This run uses the ASAP7 PDK with modified .lib files. The gates' delay, capacitance and power values were changed, so the results differ from those of the original ASAP7. The other PDK files (.lef, .gds, wire RC) are unchanged.

--- src/rtl/core_sequencer_pkg.sv ---
// Shared sequencer definitions: state encodings, trap cause codes and the
// decode-stage exception priority.
package core_sequencer_pkg;

  typedef enum logic [2:0] {
    FETCH  = 3'd0,
    DECODE = 3'd1,
    MEM    = 3'd2,
    WB     = 3'd3,
    TRAP   = 3'd4
  } seq_state_t;

  localparam logic [3:0] CAUSE_NONE          = 4'd0;
  localparam logic [3:0] CAUSE_FETCH_TIMEOUT = 4'd1;
  localparam logic [3:0] CAUSE_ILLEGAL       = 4'd2;
  localparam logic [3:0] CAUSE_LOAD_MIS      = 4'd4;
  localparam logic [3:0] CAUSE_LOAD_TIMEOUT  = 4'd5;
  localparam logic [3:0] CAUSE_STORE_MIS     = 4'd6;
  localparam logic [3:0] CAUSE_STORE_TIMEOUT = 4'd7;
  localparam logic [3:0] CAUSE_IRQ           = 4'd11;

  localparam int WD_W = 4;

  // Unsupported and illegal share a cause; misalignment checks rank below them.
  function automatic logic [3:0] exc_cause(input logic unsupported, input logic illegal,
                                           input logic load_mis, input logic store_mis);
    logic [3:0] c;
    c = CAUSE_NONE;
    if (unsupported || illegal) c = CAUSE_ILLEGAL;
    else if (load_mis)          c = CAUSE_LOAD_MIS;
    else if (store_mis)         c = CAUSE_STORE_MIS;
    return c;
  endfunction

endpackage

--- src/rtl/core_sequencer_watchdog.sv ---
// Memory-request watchdog: counts stalled request cycles; expired fires in the
// cycle the count would reach TIMEOUT, so an ack in that same cycle still wins.
module seq_watchdog
  import core_sequencer_pkg::*;
#(
  parameter int TIMEOUT = 15
) (
  input  logic clk,
  input  logic reset,
  input  logic clear,
  input  logic count,
  output logic expired
);

  logic [WD_W-1:0] cnt;

  always_ff @(posedge clk or posedge reset) begin
    if (reset)      cnt <= '0;
    else if (clear) cnt <= '0;
    else if (count) cnt <= cnt + {{(WD_W-1){1'b0}}, 1'b1};
  end

  assign expired = count && (cnt == WD_W'(TIMEOUT - 1));

endmodule

--- src/rtl/core_sequencer.sv ---
// Multi-cycle instruction sequencer FETCH/DECODE/MEM/WB/TRAP with request watchdog.
// Optional interrupt entry after writeback is enabled by defining INTERRUPT_EN.
module core_sequencer
  import core_sequencer_pkg::*;
#(
  parameter int TIMEOUT = 15
) (
  input  logic       clk,
  input  logic       reset,
  output logic       im_req,
  input  logic       im_ack,
  output logic       dm_req,
  input  logic       dm_ack,
  input  logic       dec_regwrite,
  input  logic       dec_csr_any,
  input  logic       dec_mem,
  input  logic       dec_store,
  input  logic       dec_illegal,
  input  logic       dec_unsupported,
  input  logic       dec_load_mis,
  input  logic       dec_store_mis,
`ifdef INTERRUPT_EN
  input  logic       irq,
`endif
  output logic       ir_we,
  output logic       pc_we,
  output logic       rf_we,
  output logic       csr_we,
  output logic       trap_enter,
  output logic [3:0] trap_cause,
  output logic       trap_is_irq,
  output logic [2:0] state
);

  seq_state_t st, st_nxt;
  logic [3:0] cause_q, cause_nxt;
  logic       ir_we_q;
  logic       wd_clear, wd_count, wd_expired;
  logic       dec_exc;

  // The counter only runs while a request is outstanding; any other state
  // holds it at zero, so it starts fresh on every entry to FETCH or MEM.
  assign wd_clear = !(st == FETCH || st == MEM);
  assign wd_count = (st == FETCH && !im_ack) || (st == MEM && !dm_ack);
  assign dec_exc  = dec_unsupported || dec_illegal || dec_load_mis || dec_store_mis;

  seq_watchdog #(.TIMEOUT(TIMEOUT)) u_watchdog (
    .clk     (clk),
    .reset   (reset),
    .clear   (wd_clear),
    .count   (wd_count),
    .expired (wd_expired)
  );

  always_ff @(posedge clk or posedge reset) begin
    if (reset) begin
      st      <= FETCH;
      cause_q <= CAUSE_NONE;
      ir_we_q <= 1'b0;
    end else begin
      st      <= st_nxt;
      cause_q <= cause_nxt;
      ir_we_q <= (st == FETCH) && im_ack;
    end
  end

  always_comb begin
    st_nxt     = st;
    cause_nxt  = cause_q;
    im_req     = 1'b0;
    dm_req     = 1'b0;
    pc_we      = 1'b0;
    rf_we      = 1'b0;
    csr_we     = 1'b0;
    trap_enter = 1'b0;
    trap_cause = CAUSE_NONE;
    case (st)
      FETCH: begin
        // Held low during reset so every output is zero while reset is high.
        im_req = !reset;
        if (im_ack) begin
          st_nxt = DECODE;
        end else if (wd_expired) begin
          st_nxt    = TRAP;
          cause_nxt = CAUSE_FETCH_TIMEOUT;
        end
      end
      DECODE: begin
        if (dec_exc) begin
          st_nxt    = TRAP;
          cause_nxt = exc_cause(dec_unsupported, dec_illegal, dec_load_mis, dec_store_mis);
        end else if (dec_mem) begin
          st_nxt = MEM;
        end else begin
          st_nxt = WB;
        end
      end
      MEM: begin
        dm_req = 1'b1;
        if (dm_ack) begin
          st_nxt = WB;
        end else if (wd_expired) begin
          st_nxt    = TRAP;
          cause_nxt = dec_store ? CAUSE_STORE_TIMEOUT : CAUSE_LOAD_TIMEOUT;
        end
      end
      WB: begin
        pc_we  = 1'b1;
        rf_we  = dec_regwrite;
        csr_we = dec_csr_any;
        st_nxt = FETCH;
`ifdef INTERRUPT_EN
        // Interrupts are only taken at an instruction boundary.
        if (irq) begin
          st_nxt    = TRAP;
          cause_nxt = CAUSE_IRQ;
        end
`endif
      end
      TRAP: begin
        pc_we      = 1'b1;
        trap_enter = 1'b1;
        trap_cause = cause_q;
        cause_nxt  = CAUSE_NONE;
        st_nxt     = FETCH;
      end
      default: st_nxt = FETCH;
    endcase
  end

  assign ir_we = ir_we_q;
  assign state = st;

`ifdef INTERRUPT_EN
  assign trap_is_irq = (st == TRAP) && (cause_q == CAUSE_IRQ);
`else
  assign trap_is_irq = 1'b0;
`endif

endmodule
--- config.mk ---
export PLATFORM = asap7
export DESIGN_NAME = core_sequencer
export DESIGN_NICKNAME = d
export VERILOG_FILES = /design/src/rtl/core_sequencer_pkg.sv /design/src/rtl/core_sequencer_watchdog.sv /design/src/rtl/core_sequencer.sv
export SDC_FILE = /design/constraint.sdc
export NUM_CORES = 1
export LEC_CHECK = 0
export ABC_CLOCK_PERIOD_IN_PS = 349
export BC_NLDM_LIB_FILES = /design/modified/asap7sc7p5t_AO_RVT_FF_nldm_211120.lib /design/modified/asap7sc7p5t_INVBUF_RVT_FF_nldm_220122.lib /design/modified/asap7sc7p5t_OA_RVT_FF_nldm_211120.lib /design/modified/asap7sc7p5t_SIMPLE_RVT_FF_nldm_211120.lib /design/modified/asap7sc7p5t_SEQ_RVT_FF_nldm_220123.lib
export BUFFER_PORTS_ARGS = -buffer_cell BUFx4_ASAP7_75t_R
export CAP_MARGIN = 5
export CORE_MARGIN = 1
export CORE_UTILIZATION = 50
export CORNER = BC
export CTS_BUF_LIST = BUFx16f_ASAP7_75t_R
export DETAILED_ROUTE_END_ITERATION = 8
export PLACE_DENSITY = 0.84
export SYNTH_ARGS = -nofsm -noshare
export SYNTH_HDL_FRONTEND = slang
export SYNTH_HIERARCHICAL = 1
export SYNTH_MINIMUM_KEEP_SIZE = 0
export SYNTH_SLANG_ARGS = --single-unit
--- constraint.sdc ---
# times in ps, capacitances in fF
create_clock -name clk -period 349 [get_ports clk]
set_input_delay 17.45 -clock clk [delete_from_list [all_inputs] [get_ports clk]]
set_output_delay 17.45 -clock clk [all_outputs]
set_load 1 [all_outputs]
--- asap7_excerpts/config.mk ---
# From asap7/config.mk (excerpt)
# A value set with ?= is a default, which the design's own settings replace.
export DONT_USE_CELLS          = *x1p*_ASAP7* *xp*_ASAP7*
export DONT_USE_CELLS          += SDF* ICG*
export IO_PLACER_H             ?= M4
export IO_PLACER_V             ?= M5
export PLACE_DENSITY ?= 0.60
export MIN_ROUTING_LAYER       ?= M2
export MIN_CLK_ROUTING_LAYER   ?= M4
export MAX_ROUTING_LAYER       ?= M7
--- asap7_excerpts/tech.lef ---
# From asap7/lef/asap7_tech_1x_201209.lef (excerpt)
LAYER M2
  TYPE ROUTING ;
  DIRECTION HORIZONTAL ;
  WIDTH 0.018 ;
  PITCH 0.045 0.036 ;
END M2
LAYER M3
  TYPE ROUTING ;
  DIRECTION VERTICAL ;
  PITCH 0.036 ;
  WIDTH 0.018 ;
END M3
LAYER M4
  TYPE ROUTING ;
  DIRECTION HORIZONTAL ;
  PITCH 0.048 ;
  WIDTH 0.024 ;
END M4
LAYER M5
  TYPE ROUTING ;
  DIRECTION VERTICAL ;
  PITCH 0.048 ;
  WIDTH 0.024 ;
END M5
LAYER M6
  TYPE ROUTING ;
  DIRECTION HORIZONTAL ;
  PITCH 0.064 ;
  WIDTH 0.032 ;
END M6
LAYER M7
  TYPE ROUTING ;
  DIRECTION VERTICAL ;
  PITCH 0.064 ;
  WIDTH 0.032 ;
  TYPE ROUTING ;
  DIRECTION VERTICAL ;
END M7
# From asap7/lef/asap7sc7p5t_28_R_1x_220121a.lef (excerpt)
SITE asap7sc7p5t
  CLASS CORE ;
  SIZE 0.054 BY 0.270 ;
END asap7sc7p5t
--- asap7_excerpts/setRC.tcl ---
# From asap7/setRC.tcl (excerpt)
# kohm/um and fF/um, for estimates until the routed wires are extracted.
set_layer_rc -layer M2 -resistance 4.62311E-02 -capacitance 1.84542E-01
set_layer_rc -layer M3 -resistance 3.63251E-02 -capacitance 1.53955E-01
set_layer_rc -layer M4 -resistance 2.03083E-02 -capacitance 1.89434E-01
set_layer_rc -layer M5 -resistance 1.93005E-02 -capacitance 1.71593E-01
set_layer_rc -layer M6 -resistance 1.18619E-02 -capacitance 1.76146E-01
set_layer_rc -layer M7 -resistance 1.25311E-02 -capacitance 1.47030E-01
set_wire_rc -signal -resistance 3.23151E-02 -capacitance 1.73323E-01
set_wire_rc -clock -resistance 5.13971E-02 -capacitance 1.44549E-01
--- asap7_excerpts/modified/cells.lib ---
/* modified .lib (not the original values) */
/* Excerpt of the modified library that the flow read. Cells: for some kinds of gate, the type with
   the most instances after synthesis. Some cells of the worst setup path after layout are included.
   Some of that path's arcs have their delay table, with only the index points near the path's slews
   and loads. Where several tables fit an arc's edges, the slowest sets its delay; tables that set
   no delay on this path are left out. The other tables are samples, cut to their first index
   points. All files have the units and conditions of the first. Everything else is left out. */
/* /design/modified/asap7sc7p5t_AO_RVT_FF_nldm_211120.lib (modified) */
library (asap7sc7p5t_AO_RVT_FF_nldm_211120) {
  delay_model : table_lookup;
  capacitive_load_unit (1,ff);
  leakage_power_unit : "1pW";
  time_unit : "1ps";
  voltage_unit : "1V";
  nom_voltage : 0.77;
  lu_table_template (delay_template_7x7_x1) {
    variable_1 : input_net_transition;
    variable_2 : total_output_net_capacitance;
  }
  cell (AO31x2_ASAP7_75t_R) {
    area : 0.23328;
    pin (Y) {
      direction : output;
      function : "(A1 * A2 * A3) + (B)";
      timing () {
        related_pin : "B";
        timing_sense : positive_unate;
        timing_type : combinational;
        when : "(A1 * A2 * !A3)";
        cell_rise (delay_template_7x7_x1) {
          index_1 ("10, 20");
          index_2 ("1.44, 2.88");
          values ( \
            "10.6717, 12.254", \
            "12.3333, 13.9484" \
          );
        }
      }
    }
    pin (A1) {
      direction : input;
      capacitance : 1.17478;
    }
    pin (A2) {
      direction : input;
      capacitance : 1.09979;
    }
    pin (A3) {
      direction : input;
      capacitance : 1.09022;
    }
    pin (B) {
      direction : input;
      capacitance : 0.946172;
    }
  }
  cell (AO32x1_ASAP7_75t_R) {
    area : 0.11664;
    leakage_power () {
      value : 129.679;
    }
    pin (Y) {
      direction : output;
      function : "(A1 * A2 * A3) + (B1 * B2)";
    }
    pin (A1) {
      direction : input;
      capacitance : 0.528136;
    }
    pin (A2) {
      direction : input;
      capacitance : 0.44625;
    }
    pin (A3) {
      direction : input;
      capacitance : 0.491576;
    }
    pin (B1) {
      direction : input;
      capacitance : 0.461614;
    }
    pin (B2) {
      direction : input;
      capacitance : 0.420935;
    }
  }
}
/* /design/modified/asap7sc7p5t_INVBUF_RVT_FF_nldm_220122.lib (modified) */
library (asap7sc7p5t_INVBUF_RVT_FF_nldm_211120) {
  lu_table_template (delay_template_7x7_x1) {
    variable_1 : input_net_transition;
    variable_2 : total_output_net_capacitance;
  }
  power_lut_template (power_template_7x7_x1) {
    variable_1 : input_transition_time;
    variable_2 : total_output_net_capacitance;
  }
  cell (BUFx2_ASAP7_75t_R) {
    area : 0.0729;
    leakage_power () {
      value : 93.0671;
    }
    pin (Y) {
      direction : output;
      function : "A";
      timing () {
        related_pin : "A";
        timing_sense : positive_unate;
        timing_type : combinational;
        cell_rise (delay_template_7x7_x1) {
          index_1 ("5, 10, 20");
          index_2 ("1.44, 2.88");
          values ( \
            "8.46978, 9.99623", \
            "9.4875, 11.0101", \
            "11.2911, 12.8041" \
          );
        }
      }
    }
    pin (A) {
      direction : input;
      capacitance : 0.594353;
    }
  }
  cell (INVx1_ASAP7_75t_R) {
    area : 0.04374;
    leakage_power () {
      value : 45.9888;
    }
    pin (Y) {
      direction : output;
      function : "!A";
      timing () {
        related_pin : "A";
        timing_sense : negative_unate;
        timing_type : combinational;
        cell_rise (delay_template_7x7_x1) {
          index_1 ("5, 10");
          index_2 ("0.72, 1.44");
          values ( \
            "2.83143, 3.90805", \
            "3.63719, 4.82483" \
          );
        }
      }
      internal_power () {
        related_pin : "A";
        rise_power (power_template_7x7_x1) {
          index_1 ("5, 10");
          index_2 ("0.72, 1.44, 2.88");
          values ( \
            "0.101474, 0.104509, 0.106999", \
            "0.0977022, 0.0995287, 0.101377" \
          );
        }
      }
    }
    pin (A) {
      direction : input;
      capacitance : 0.478601;
    }
  }
}
/* /design/modified/asap7sc7p5t_OA_RVT_FF_nldm_211120.lib (modified) */
library (asap7sc7p5t_OA_RVT_FF_nldm_211120) {
  lu_table_template (delay_template_7x7_x1) {
    variable_1 : input_net_transition;
    variable_2 : total_output_net_capacitance;
  }
  cell (OA21x2_ASAP7_75t_R) {
    area : 0.10206;
    leakage_power () {
      value : 209.556;
    }
    pin (Y) {
      direction : output;
      function : "(A1 * B) + (A2 * B)";
      timing () {
        related_pin : "B";
        timing_sense : positive_unate;
        timing_type : combinational;
        when : "(A1 * !A2)";
        cell_rise (delay_template_7x7_x1) {
          index_1 ("5, 10, 20");
          index_2 ("1.44, 2.88");
          values ( \
            "16.2206, 18.7715", \
            "17.1387, 19.688", \
            "18.9316, 21.4773" \
          );
        }
      }
    }
    pin (A1) {
      direction : input;
      capacitance : 0.630724;
    }
    pin (A2) {
      direction : input;
      capacitance : 0.66146;
    }
    pin (B) {
      direction : input;
      capacitance : 0.649047;
    }
  }
  cell (OAI22x1_ASAP7_75t_R) {
    area : 0.1458;
    pin (Y) {
      direction : output;
      function : "(!A1 * !A2) + (!B1 * !B2)";
      timing () {
        related_pin : "B2";
        timing_sense : negative_unate;
        timing_type : combinational;
        when : "(A1 * !A2 * !B1)";
        cell_fall (delay_template_7x7_x1) {
          index_1 ("5, 10, 20");
          index_2 ("2.88, 5.76, 11.52");
          values ( \
            "11.601, 17.3813, 28.8699", \
            "12.5461, 18.3949, 29.9294", \
            "14.4148, 20.351, 31.867" \
          );
        }
      }
    }
    pin (A1) {
      direction : input;
      capacitance : 1.22159;
    }
    pin (A2) {
      direction : input;
      capacitance : 1.36189;
    }
    pin (B1) {
      direction : input;
      capacitance : 1.12648;
    }
    pin (B2) {
      direction : input;
      capacitance : 1.27425;
    }
  }
}
/* /design/modified/asap7sc7p5t_SIMPLE_RVT_FF_nldm_211120.lib (modified) */
library (asap7sc7p5t_SIMPLE_RVT_FF_nldm_250407) {
  lu_table_template (delay_template_7x7) {
    variable_1 : input_net_transition;
    variable_2 : total_output_net_capacitance;
  }
  power_lut_template (power_template_7x7) {
    variable_1 : input_transition_time;
    variable_2 : total_output_net_capacitance;
  }
  cell (AND2x2_ASAP7_75t_R) {
    area : 0.08748;
    cell_leakage_power : 74.0255;
    leakage_power () {
      value : 74.0255;
    }
    pin (Y) {
      direction : output;
      function : "(A * B)";
      timing () {
        related_pin : "B";
        timing_sense : positive_unate;
        timing_type : combinational;
        cell_rise (delay_template_7x7) {
          index_1 ("10, 20, 40");
          index_2 ("1.44, 2.88, 5.76");
          values ( \
            "16.0074, 18.5079, 22.8394", \
            "18.674, 21.1732, 25.5252", \
            "22.2, 24.7497, 29.1523" \
          );
        }
      }
      internal_power () {
        related_pin : "B";
        rise_power (power_template_7x7) {
          index_1 ("5, 10");
          index_2 ("1.44, 2.88");
          values ( \
            "0.421556, 0.435633", \
            "0.415182, 0.427487" \
          );
        }
      }
    }
    pin (A) {
      direction : input;
      capacitance : 0.548561;
    }
    pin (B) {
      direction : input;
      capacitance : 0.559701;
    }
  }
  cell (NAND2x1_ASAP7_75t_R) {
    area : 0.08748;
    cell_leakage_power : 108.804;
    leakage_power () {
      value : 108.804;
    }
    pin (Y) {
      direction : output;
      function : "(!A) + (!B)";
      timing () {
        related_pin : "A";
        timing_sense : negative_unate;
        timing_type : combinational;
        cell_rise (delay_template_7x7) {
          index_1 ("20, 40, 80");
          index_2 ("0.72, 1.44, 2.88, 5.76");
          values ( \
            "7.62247, 9.10836, 11.6337, 16.4002", \
            "10.2254, 12.135, 15.4254, 20.7638", \
            "14.0288, 16.5337, 20.8674, 27.8481" \
          );
        }
      }
      timing () {
        related_pin : "B";
        timing_sense : negative_unate;
        timing_type : combinational;
        cell_rise (delay_template_7x7) {
          index_1 ("20, 40");
          index_2 ("0.72, 1.44");
          values ( \
            "6.22864, 7.9608", \
            "8.26441, 10.5338" \
          );
        }
      }
    }
    pin (A) {
      direction : input;
      capacitance : 1.02503;
    }
    pin (B) {
      direction : input;
      capacitance : 1.02652;
    }
  }
  cell (NOR2x1_ASAP7_75t_R) {
    area : 0.08748;
    cell_leakage_power : 55.9649;
    leakage_power () {
      value : 55.9649;
    }
    pin (Y) {
      direction : output;
      function : "(!A * !B)";
      timing () {
        related_pin : "A";
        timing_sense : negative_unate;
        timing_type : combinational;
        cell_rise (delay_template_7x7) {
          index_1 ("5, 10, 20");
          index_2 ("0.72, 1.44, 2.88");
          values ( \
            "5.4229, 6.93272, 9.88574", \
            "6.39697, 7.95498, 10.9228", \
            "7.65188, 9.50947, 12.8072" \
          );
        }
      }
    }
    pin (A) {
      direction : input;
      capacitance : 1.01318;
    }
    pin (B) {
      direction : input;
      capacitance : 1.0269;
    }
  }
  cell (OR2x2_ASAP7_75t_R) {
    area : 0.08748;
    cell_leakage_power : 119.615;
    leakage_power () {
      value : 119.615;
    }
    pin (Y) {
      direction : output;
      function : "(A) + (B)";
      timing () {
        related_pin : "A";
        timing_sense : positive_unate;
        timing_type : combinational;
        cell_rise (delay_template_7x7) {
          index_1 ("5, 10");
          index_2 ("1.44, 2.88");
          values ( \
            "11.5698, 13.4776", \
            "12.834, 14.7368" \
          );
        }
      }
    }
    pin (A) {
      direction : input;
      capacitance : 0.470778;
    }
    pin (B) {
      direction : input;
      capacitance : 0.469074;
    }
  }
  cell (TIEHIx1_ASAP7_75t_R) {
    area : 0.04374;
    cell_leakage_power : 0.717822;
    leakage_power () {
      value : 0.717822;
    }
    pin (H) {
      direction : output;
      function : "1";
    }
  }
  cell (XNOR2x2_ASAP7_75t_R) {
    area : 0.16038;
    cell_leakage_power : 134.298;
    leakage_power () {
      value : 134.298;
    }
    pin (Y) {
      direction : output;
      function : "(A * B) + (!A * !B)";
      timing () {
        related_pin : "A";
        timing_sense : non_unate;
        timing_type : combinational;
        cell_rise (delay_template_7x7) {
          index_1 ("5, 10, 20");
          index_2 ("1.44, 2.88");
          values ( \
            "16.7956, 18.6322", \
            "17.7315, 19.5724", \
            "19.3694, 21.2081" \
          );
        }
      }
    }
    pin (A) {
      direction : input;
      capacitance : 1.08224;
    }
    pin (B) {
      direction : input;
      capacitance : 1.01434;
    }
  }
}
/* /design/modified/asap7sc7p5t_SEQ_RVT_FF_nldm_220123.lib (modified) */
library (asap7sc7p5t_SEQ_RVT_FF_nldm_220123) {
  lu_table_template (delay_template_7x7) {
    variable_1 : input_net_transition;
    variable_2 : total_output_net_capacitance;
  }
  power_lut_template (passive_power_template_7x1) {
    variable_1 : input_transition_time;
  }
  cell (DFFASRHQNx1_ASAP7_75t_R) {
    area : 0.37908;
    leakage_power () {
      value : 179.231;
    }
    pin (QN) {
      direction : output;
      function : "IQN";
      timing () {
        related_pin : "CLK";
        timing_sense : non_unate;
        timing_type : rising_edge;
        cell_fall (delay_template_7x7) {
          index_1 ("5, 10, 20");
          index_2 ("5.76, 11.52");
          values ( \
            "33.27, 42.4362", \
            "34.1757, 43.3415", \
            "35.8307, 44.9949" \
          );
        }
      }
    }
    pin (CLK) {
      direction : input;
      capacitance : 0.508184;
      internal_power () {
        when : "(!D * !RESETN * !SETN * !QN)";
        rise_power (passive_power_template_7x1) {
          index_1 ("5, 10");
          values ( \
            "0.24084, 0.237355" \
          );
        }
      }
    }
    pin (D) {
      direction : input;
      capacitance : 0.629663;
    }
    pin (RESETN) {
      direction : input;
      capacitance : 0.810938;
    }
    pin (SETN) {
      direction : input;
      capacitance : 1.1761;
    }
    ff (IQN,IQNN) {
      clear : "!SETN";
      clocked_on : "CLK";
      next_state : "!D";
      preset : "!RESETN";
    }
  }
}
# results with the modified .lib
Cells and area after synthesis, for the excerpt's cell types
{"cell_type": "INVx1", "n": 16, "area_um2": 0.700}
{"cell_type": "DFFASRHQNx1", "n": 11, "area_um2": 4.170}
{"cell_type": "AND2x2", "n": 7, "area_um2": 0.612}
{"cell_type": "NAND2x1", "n": 5, "area_um2": 0.437}
{"cell_type": "OA21x2", "n": 4, "area_um2": 0.408}
{"cell_type": "NOR2x1", "n": 4, "area_um2": 0.350}
{"cell_type": "OR2x2", "n": 4, "area_um2": 0.350}
{"cell_type": "AO32x1", "n": 3, "area_um2": 0.350}
{"cell_type": "BUFx2", "n": 3, "area_um2": 0.219}
{"cell_type": "TIEHIx1", "n": 2, "area_um2": 0.087}
{"cell_type": "AO31x2", "n": 1, "area_um2": 0.233}
{"cell_type": "XNOR2x2", "n": 1, "area_um2": 0.160}
{"cell_type": "OAI22x1", "n": 1, "area_um2": 0.146}
{"cell_type": "types not in the excerpt (13)", "n": 23, "area_um2": 2.318}
{"cell_type": "total", "n": 85, "area_um2": 10.541}

Worst setup path after layout, arc by arc
Extracted parasitics: loads include the wires, and delays are computed at the effective capacitance, not at the whole load.
{"block": "layout_launch", "path_type": "flip-flop to flip-flop", "launch_clock_arrival_ps": 17.9}
{"cell_type": "DFFASRHQNx1", "arc": "CLK -> QN", "edge_in_out": "rise -> fall", "input_wire_delay_ps": 0.0, "input_transition_ps": 4.1, "fanout": 7, "output_load_fF": 6.08, "cell_delay_ps": 33.3}
{"cell_type": "NAND2x1", "arc": "A -> Y", "edge_in_out": "fall -> rise", "input_wire_delay_ps": 0.7, "input_transition_ps": 25.7, "fanout": 2, "output_load_fF": 1.79, "cell_delay_ps": 10.6}
{"cell_type": "OA21x2", "arc": "B -> Y", "edge_in_out": "rise -> rise", "input_wire_delay_ps": 0.1, "input_transition_ps": 12.0, "fanout": 3, "output_load_fF": 2.78, "cell_delay_ps": 19.8}
{"cell_type": "AND2x2", "arc": "B -> Y", "edge_in_out": "rise -> rise", "input_wire_delay_ps": 0.3, "input_transition_ps": 13.0, "fanout": 5, "output_load_fF": 4.19, "cell_delay_ps": 21.1}
{"cell_type": "AND5x1", "arc": "D -> Y", "edge_in_out": "rise -> rise", "input_wire_delay_ps": 0.4, "input_transition_ps": 17.2, "fanout": 3, "output_load_fF": 2.52, "cell_delay_ps": 35.5}
{"cell_type": "AND3x1", "arc": "B -> Y", "edge_in_out": "rise -> rise", "input_wire_delay_ps": 0.4, "input_transition_ps": 22.5, "fanout": 2, "output_load_fF": 1.86, "cell_delay_ps": 23.8}
{"cell_type": "AO31x2", "arc": "B -> Y", "edge_in_out": "rise -> rise", "input_wire_delay_ps": 0.1, "input_transition_ps": 16.1, "fanout": 1, "output_load_fF": 1.52, "cell_delay_ps": 11.7}
{"cell_type": "OAI22x1", "arc": "B2 -> Y", "edge_in_out": "rise -> fall", "input_wire_delay_ps": 0.2, "input_transition_ps": 5.8, "fanout": 5, "output_load_fF": 4.60, "cell_delay_ps": 14.9}
{"cell_type": "NAND2x1", "arc": "B -> Y", "edge_in_out": "fall -> rise", "input_wire_delay_ps": 0.6, "input_transition_ps": 29.3, "fanout": 1, "output_load_fF": 0.86, "cell_delay_ps": 7.5}
{"cell_type": "OA21x2", "arc": "B -> Y", "edge_in_out": "rise -> rise", "input_wire_delay_ps": 0.1, "input_transition_ps": 8.2, "fanout": 1, "output_load_fF": 0.71, "cell_delay_ps": 15.5}
{"block": "layout_capture", "arrival_ps": 214.5, "required_time_ps": 358.6, "path_slack_ps": 144.1}

# results with the modified .lib
==> impl_results.md <==
- Outcome: finished, final reports clean
- Unrepaired setup endpoints after global routing: no
- Starting utilization of the core area: 53.8%
- DR pass1 iterations: 2
- Final core utilization: approximately 77%
- FF-to-FF path depth: 9
- Design internal power: 0.000123 W
- First-pass GRT wire length: around 380 um
- Total congestion overflow after global routing: 0
- Crit start category: flip-flop
- Number of hold violations in the final report: 0
- Proportion of synthesized flip-flops having asynchronous set or reset: 100%
- Final Max Slew Viols: 0
- Die X-Extent: 6.59 um
- Capture point of the worst reg-to-reg path: cause_q[2]
- Clock Latency Late Sink: around 18 ps
- Cell area after synthesis: around 11 um2
- Detail Placement HPWL: between 150 and 200 um
- Critical Path Fanout Max: 7
- Placement Rows: 16
- Area occupied by multi-input gates: approximately 5.2 um2
- Required time reported for the critical path endpoint: 359 ps
- Via-to-Cell Ratio: between 5 and 6
- Port Buf Inserts: 24
- Synthesis warning total: 33
- Most instantiated flip-flop cell in the synthesis netlist: DFFASRHQNx1
- Worst relative slew slack: 88.8%
- Vias in the first global route: roughly 800
- Ports: 27
- Number of storage elements in the synthesis netlist: 11
- Combinational group share of total power: about two fifths
- Flip-flop and latch area: ~4.2 um2
- F_max: around 5000 MHz
- Area growth from synthesis to layout: 43.7%
- Power dissipated by switching net loads: 0.0000858 W
- Peak supply drop: between 5000 and 6000 uV
- Unique cell type count in the Yosys netlist: 26
- DR WL/cell: 1.49 um
- Die Ht: ~6.6 um
- P_leak: 9.49 nW
- CP bufs+invs: 0
- Fraction of power consumed by the clock network: 33.2%
- Max Buffers Root-to-Sink: 2
- Path length in cells of the critical path: 9
- Kind of end point of the critical path: flip-flop
- Core ar.: 19.6 um2
- Worst min path class: primary input to asynchronous set/reset pin
- Post-cts resize count: 0
- Crit path DAT: about 210 ps
- CP Cell Sequence: NAND2x1 > OA21x2 > AND2x2 > AND5x1 > AND3x1 > AO31x2 > OAI22x1 > NAND2x1 > OA21x2
- Worst R2R Start: state[1]
- Full die area: about 43 um2
- Max Cap Violations: 0
- Antenna cell count: 0
- Number of clock buffers inserted by TritonCTS: 3
- TritonCTS clock tree: built
- Slew at the pin closest to its max-slew limit: 35.9 ps
- Gate count after technology mapping: 85
- Clock root cell: BUFx16f
- Highest-count cells in the layout ignoring fill and taps: BUFx4 (24), INVx1 (17), DFFASRHQNx1 (11), TIEHIx1 (11), AND2x2 (7)
- Post-DRT Antenna Nets: 0
- Routed M2 length: approximately 82 um
- Total wire length after detailed routing: 226 um
- Placement Setup Slack: around 150 ps
- Endpoint of the worst setup timing path: cause_q[2]
- Setup CP Type: flip-flop to flip-flop
- FILL cells: 85
- Gp weighted congestion: between 0.5 and 0.6
- Placement Cell Area: about 14 um2
- Min Clock Period, post-route: roughly 200 ps
- Routed length on M3: 106 um
- Syn Area/Cell: roughly 0.12 um2
- CTS H-tree depth: 1
- Routed wire length on M4: between 20 and 30 um
- Sequential share of power: 25.5%
- Number of remaining DRC errors: 0
- Pin count of the biggest net entering global routing: 9
- Worst path slowest cell: AND5x1
- Fin nets: 133
- Number of hold-repair buffers added at the cts stage: 0
- Clock transition at path regs: between 4 and 5 ps
- Worst stage delay on the critical path: around 36 ps
- Worst clock skew: 0.785 ps
- Final setup violation count: 0
- Number of post-CTS setup repair buffers: 0
- All-Layer GR Usage: between 7 and 8%
- Sw Ratio: roughly 40%
- Most common library cell in the layout ignoring fill and taps: BUFx4
- Final standard cell area without fillers: between 15 and 20 um2
- Total power density per cell area: ~14000 nW/um2
- Total via count after detailed routing: ~880
- Final clock period utilization by the worst path: 58.7%
- Crit path launch: state[1]
- Kind of cell adding the most delay to the critical path: simple AND/OR/NAND/NOR gates
- Fraction of final layout cells with drive strength greater than 1: about two fifths
- Setup ws final: around 140 ps
- Sequential share of the synthesized area: around two fifths
- Clock sink count: 11
- Setup Total Neg Slack: 0 ps
- Initial DRC Count: 8
- Setup slack on the worst flop-to-flop path: approximately 140 ps
final cells by class:
| type | instances | share of cell area, % |
|---|---|---|
| clock buffer | 3 | 6.35 |
| clock inverter | 1 | 0.289 |
| tap | 32 | 6.16 |
| inverter | 18 | 5.39 |
| timing repair buffer | 24 | 16.2 |
| tie | 13 | 3.75 |
| sequential | 11 | 27.5 |
| multi-input combinational | 50 | 34.4 |
metal layers:
layer,share of wire (%),global-route usage (%),vias to the layer above
M4,13,2.67,16
M2,36,15.0,446
M5,3.5,2.54,0
M6,0,0,0
M3,47,14.1,83
M1,-,-,334
M7,0,0,-
stage by stage:
step / instances / power [W] / hold slack, ps
2_1_floorplan: 95 / 0.000115 / 11.5
3_3_place_gp: 148 / 0.000136 / 24.7
3_5_place_dp: 148 / 0.000138 / 24.8
4_1_cts: 152 / 0.000208 / 6.24
5_1_grt: 152 / 0.000216 / 6.49
6_report: 152 / 0.000209 / 5.63
synthesized netlist by cell type (3+ instances only):
cell | n | area share [%]
AO32x1 | 3 | 3.3
OR2x2 | 4 | 3.3
OA21x2 | 4 | 3.9
INVx1 | 16 | 6.6
NOR2x1 | 4 | 3.3
AND3x1 | 5 | 4.1
NAND2x1 | 5 | 4.1
AND2x2 | 7 | 5.8
BUFx2 | 3 | 2.1
AO21x1 | 3 | 2.5
DFFASRHQNx1 | 11 | 40
worst register-to-register path: stages, from the launching register on:
cell and delay [ps]:
DFFASRHQNx1 33, NAND2x1 11, OA21x2 20, AND2x2 21
AND5x1 36, AND3x1 24, AO31x2 12, OAI22x1 15
NAND2x1 8, OA21x2 16
registers in the layout, indices dropped and copies added (netlist names):
register        count
u_watchdog/cnt      4
state               3
ir_we               1
cause_q             3
worst min-delay path by stage:
stage,endpoint,cells past startpoint,slack [ps]
after floorplan,u_watchdog/cnt[0],1,12
after global placement,u_watchdog/cnt[2],2,25
after detailed placement,u_watchdog/cnt[3],2,25
after CTS,u_watchdog/cnt[3],2,6
after global routing,u_watchdog/cnt[0],2,6
final,u_watchdog/cnt[3],2,6
power groups by stage:
stage | Sequential (W) | Combinational [W] | Clock, W
after floorplan | 0.0000510 | 0.0000642 | 0
after CTS | 0.0000532 | 0.0000859 | 0.0000692
after detailed placement | 0.0000533 | 0.0000843 | 0
final | 0.0000532 | 0.0000863 | 0.0000694
after global routing | 0.0000544 | 0.0000902 | 0.0000713
after global placement | 0.0000532 | 0.0000833 | 0
cell families (layout without fill, tap and decap cells):
family	Yosys count	count (layout)	share of synthesized area, %
AO/OA/AOI/OAI	15	15	17.6
flip-flops	11	11	39.6
AND/OR/NAND/NOR	34	34	30.3
XOR/XNOR	1	1	1.52
buffers and inverters	21	46	9.82
other	3	13	1.24
Note: power is estimated with default switching activity, not from simulation.
